--- src/rtl/dec_pkg.sv ---
// dec_pkg: shared state, mode and polarity definitions for the N-to-2^N decoder family
package dec_pkg;

   typedef enum logic [1:0] {ST_IDLE, ST_DIRECT, ST_SCAN} state_t;

   localparam logic MODE_DIRECT = 1'b0;
   localparam logic MODE_SCAN   = 1'b1;
   localparam int   MAX_OUT_W   = 256;

   // all-inactive pattern, wide enough for any supported output; callers truncate
   function automatic logic [MAX_OUT_W-1:0] inactive_pat(input bit active_low);
      return active_low ? '1 : '0;
   endfunction

endpackage

--- src/rtl/dec_onehot.sv ---
// dec_onehot: combinational index to one-hot decode with enable and selectable polarity
module dec_onehot
   import dec_pkg::*;
#(
   parameter int SEL_W      = 2,
   parameter bit ACTIVE_LOW = 1'b1,
   localparam int OUT_W     = 2**SEL_W
) (
   input  logic             en,
   input  logic [SEL_W-1:0] sel,
   output logic [OUT_W-1:0] y
);

   logic [OUT_W-1:0] hot;

   // disabled decode yields the all-inactive pattern rather than a zero one-hot
   always_comb begin
      hot = OUT_W'(1) << sel;
      y   = en ? (ACTIVE_LOW ? ~hot : hot) : OUT_W'(inactive_pat(ACTIVE_LOW));
   end

endmodule

--- src/rtl/dec_nx2n_scan.sv ---
// dec_nx2n_scan: registered N-to-2^N decoder with direct select and dwell-timed scan modes
module dec_nx2n_scan
   import dec_pkg::*;
#(
   parameter int SEL_W      = 2,
   parameter bit ACTIVE_LOW = 1'b1,
   parameter int DWELL_W    = 8,
   localparam int OUT_W     = 2**SEL_W
) (
   input  logic               clk,
   input  logic               rst_n,
   input  logic               en_n,
   input  logic               mode,
   input  logic [SEL_W-1:0]   sel,
   input  logic [DWELL_W-1:0] dwell,
   output logic [OUT_W-1:0]   y,
   output logic [SEL_W-1:0]   idx,
   output logic               valid,
   output logic               wrap
);

   state_t             state, nxt_state;
   logic [DWELL_W-1:0] cnt, nxt_cnt;
   logic [SEL_W-1:0]   nxt_idx;
   logic               advance, scanning, nxt_wrap;
   logic [OUT_W-1:0]   dec_y;

   // next state and next index/counter; everything is decoded from the next index so y and idx stay aligned
   always_comb begin
      nxt_state = en_n ? ST_IDLE : (mode == MODE_DIRECT ? ST_DIRECT : ST_SCAN);
      scanning  = nxt_state == ST_SCAN && state == ST_SCAN;
      advance   = scanning && cnt >= dwell;
      nxt_idx   = nxt_state == ST_DIRECT ? sel : (scanning ? (advance ? idx + 1'b1 : idx) : '0);
      nxt_cnt   = (scanning && !advance) ? cnt + 1'b1 : '0;
      nxt_wrap  = advance && idx == '1;
   end

   dec_onehot #(.SEL_W(SEL_W), .ACTIVE_LOW(ACTIVE_LOW)) u_dec (
      .en (nxt_state != ST_IDLE),
      .sel(nxt_idx),
      .y  (dec_y)
   );

   // single register stage for state and every output so y never shows a transitional code
   always_ff @(posedge clk or negedge rst_n) begin
      if (!rst_n) begin
         state <= ST_IDLE;
         cnt   <= '0;
         idx   <= '0;
         y     <= OUT_W'(inactive_pat(ACTIVE_LOW));
         valid <= 1'b0;
         wrap  <= 1'b0;
      end else begin
         state <= nxt_state;
         cnt   <= nxt_cnt;
         idx   <= nxt_idx;
         y     <= dec_y;
         valid <= nxt_state != ST_IDLE;
         wrap  <= nxt_wrap;
      end
   end

endmodule

--- config.mk ---
export PLATFORM = asap7
export DESIGN_NAME = dec_nx2n_scan
export DESIGN_NICKNAME = d
export VERILOG_FILES = /design/src/rtl/dec_pkg.sv /design/src/rtl/dec_onehot.sv /design/src/rtl/dec_nx2n_scan.sv
export SDC_FILE = /design/constraint.sdc
export NUM_CORES = 1
export LEC_CHECK = 0
export ABC_AREA = 1
export BUFFER_PORTS_ARGS = -buffer_cell BUFx3_ASAP7_75t_R
export CORE_MARGIN = 1
export CORE_UTILIZATION = 41
export CORNER = BC
export CTS_BUF_LIST = BUFx8_ASAP7_75t_R
export CTS_CLUSTER_SIZE = 10
export DETAILED_ROUTE_END_ITERATION = 10
export GPL_ROUTABILITY_DRIVEN = 0
export PLACE_DENSITY = 0.65
export SYNTH_ARGS = -nofsm -noshare
export SYNTH_HDL_FRONTEND = slang
export SYNTH_HIERARCHICAL = 1
export SYNTH_MINIMUM_KEEP_SIZE = 0
export SYNTH_SLANG_ARGS = --single-unit
--- constraint.sdc ---
# times in ps, capacitances in fF
create_clock -name clk -period 180 [get_ports clk]
set_input_delay 0 -clock clk [delete_from_list [all_inputs] [get_ports clk]]
set_output_delay 0 -clock clk [all_outputs]
set_load 2 [all_outputs]
==> results.yml <==
run_status:
  status: "finished, violations left"
  violations: "setup timing"
final_layout:
  final_area_um2: 23.1
  layout_commonest_cell: "BUFx3"
  fillers: 224
  regArea_um2: 6.82
  multi_input_area_um2: 8.41
  final_cell_mix: "BUFx3 (36), DFFASRHQNx1 (18), TIEHIx1 (18)"
  num-nets-final: 198
  area_growth_pct: 41.2
  final_util_pct: 59.3
  diodes: 0
  layout-drive-gt1-share_pct: 42.1
power_and_ir_drop:
  p_leak_nw: 13.4
  ir_drop_v: 0.00499
  finalPower_w: 0.000346
  power-per-cell-area_mw_per_mm2: 15000
worst_setup_path:
  worstPathArrival_ps: 231
  r2r_slack_ps: -30
  path_buf_inv: 2
  critPathKind: "flip-flop to flip-flop"
  r2r_cells: 10
  crit_path_max_incr_delay_ps: 53
  crit_fanout: 5
  crit_chain: "XOR2x2, NAND2x1, NOR2x1, INVx1, OAI21x1, NAND3x1, NOR2x1, OAI21x1, INVx2, NAND3x1"
  cp_data_required_time_ps: 200
  end_kind: "flip-flop"
  startpoint_type: "flip-flop"
  rr_startpoint: "cnt[7]$_DFF_PN0_"
  critPathSlowestCell: "DFFASRHQNx1"
  crit_family: "simple AND/OR/NAND/NOR gates"
  r2r_end: "y[1]$_DFF_PN1_"
synth:
  synth-xor-area-share_pct: 7.85
  yosysWarnings: 33
  synth_seq_cells: 18
  synth_comb_area_leader: "simple AND/OR/NAND/NOR gates"
  netlist_area_um2: 16.3
  synth-simple-area-share_pct: 33.8
  avgSynthCellArea_um2: 0.142
  synth-adder-area-share_pct: 0
  syn_inst: 115
  seq_area_frac_synth_pct: 41.7
  ys_types: 24
  synth-compound-area-share_pct: 9.81
timing:
  setup_ws_ps: -30.4
  max_clock_freq_mhz: 4750
  worst_hold_slack_ps: 0.353
  min_period_over_period_pct: 117
  rsz0062_at_grt: "true"
  setup_violations: 12
  clock_skew_ps: 1.00
  hold_violations: 0
  worstMarginPinSlew_ps: 60.7
  slew_violations: 0
  min_period_ps: 210
  slew_headroom_pct: 81.0
detailed_routing:
  drt-m2-wl_um: 95
  viasPerCell: 4.82
  drtIter0Drc: 8
  m3_length_um: 134
  routed_wl_um: 252
  vias: 1103
  wl_per_cell_um: 1.10
  drc: 0
  drt-pass1-iter-count: 2
  ant_nets: 0
  m4_length_um: 12
hold_path:
  min_to: "idx[1]$_DFF_PN0_"
  hold_path_depth: 4
  min-delay-start: "sel[1]"
  hold_class: "primary input to flip-flop"
grt:
  grt_max_degree: 19
  grt_pass1_wl_um: 452
  grt.overflow.total: 0
  grtUsageTotal_pct: 5.16
  grt_pass1_vias: 1156
clocking:
  cts_buffer_depth: 2
  cts_tree: "built"
  clock_latency_ps: 33
  cts.sinks: 18
  cts_max_level: 1
  cts_buffers: 3
  cts_root_buffer: "BUFx8"
  clkTransAtPathRegs_ps: 11
run:
  drv_cap: 0
place:
  numPortBuffers: 21
  place_area_um2: 21.6
  dp_hpwl_um: 213
die:
  fp-row-count: 23
  core_area_um2: 38.9
  start_util_pct: 42.0
  die_area_um2: 69.1
  die_w_um: 8.31
  die_h_um: 8.31
  pin_count: 22
synth_stat cells, drive strengths merged:
library cell | n | share of area (%)
AND2 | 5 | 3.0
AND3 | 3 | 2.3
AND5 | 2 | 1.4
AOI21 | 6 | 4.3
DFFASRHQN | 18 | 42
INV | 22 | 6.5
NAND2 | 14 | 8.2
NAND3 | 4 | 3.9
NOR2 | 18 | 10
NOR3 | 3 | 2.9
OA21 | 2 | 1.2
OAI21 | 6 | 4.3
OR2 | 2 | 1.2
OR5 | 1 | 0.71
TIEHI | 1 | 0.27
XNOR2 | 3 | 2.9
XOR2 | 5 | 4.9
state kept, by name, indices dropped and copies added, names as in the netlist:
register,flops
cnt,8
idx,2
state,2
valid,1
wrap,1
y,4
worst max-delay path by stage:
| stage | from | cells past startpoint | slack (ps) | endpoint |
|---|---|---|---|---|
| after floorplan | cnt[7]$_DFF_PN0_ | 9 | -25 | y[0]$_DFF_PN1_ |
| after global placement | cnt[6]$_DFF_PN0_ | 9 | -30 | y[0]$_DFF_PN1_ |
| after detailed placement | cnt[7]$_DFF_PN0_ | 9 | -33 | y[0]$_DFF_PN1_ |
| after CTS | cnt[7]$_DFF_PN0_ | 9 | -31 | y[1]$_DFF_PN1_ |
| after global routing | cnt[7]$_DFF_PN0_ | 9 | -39 | y[1]$_DFF_PN1_ |
| final | cnt[7]$_DFF_PN0_ | 10 | -30 | y[1]$_DFF_PN1_ |
tightest hold or removal path: stages:
cell	delay, ps
BUFx2	10
BUFx3	11
NAND2x1	8
OAI21x1	13
what timing repair did:
item                                   CTS  global route
setup buffers                            0             0
setup endpoints to repair               12            12
endpoints found under the hold margin   27             0
resized for setup                        0             0
hold buffers                            11             0
pin swaps                                7             1
power by group:
group	switching, W	leakage (nW)	internal [W]
clock	0.0000497	0.609	0.000100
sequential	0.00000221	1.97	0.000110
combinational	0.0000450	10.9	0.0000385
area by class of cell:
cell class | count | share of cell area [%]
sequential | 18 | 29.6
timing repair buffer | 47 | 17.1
tap | 46 | 5.81
multi-input combinational | 74 | 36.4
tie | 18 | 3.41
clock buffer | 4 | 3.03
inverter | 22 | 4.61
routing by layer:
layer | vias up | global-route usage, % | part of all wire, %
M7 | - | 0 | 0
M6 | 0 | 0 | 0
M5 | 0 | 2.11 | 4.0
M4 | 14 | 1.77 | 4.8
M3 | 33 | 11.4 | 53
M2 | 584 | 9.87 | 38
M1 | 472 | - | -
per-stage QoR:
stage          setup TNS [ps]  worst slack [ps]  cells
2_1_floorplan            -101             -25.4    132
3_3_place_gp             -156             -30.3    214
3_5_place_dp             -174             -32.6    214
4_1_cts                  -181             -30.9    229
5_1_grt                  -258             -39.1    229
6_report                 -174             -30.4    229
logic make-up after synthesis:
kind of cell,count (synthesis)
AOI/OAI and AO/OA,14
xor gates and xnor gates,8
buffers and inverters,22
DFF,18
other,1
and+or+nand+nor,52
Power figures use the tool's default switching activity.
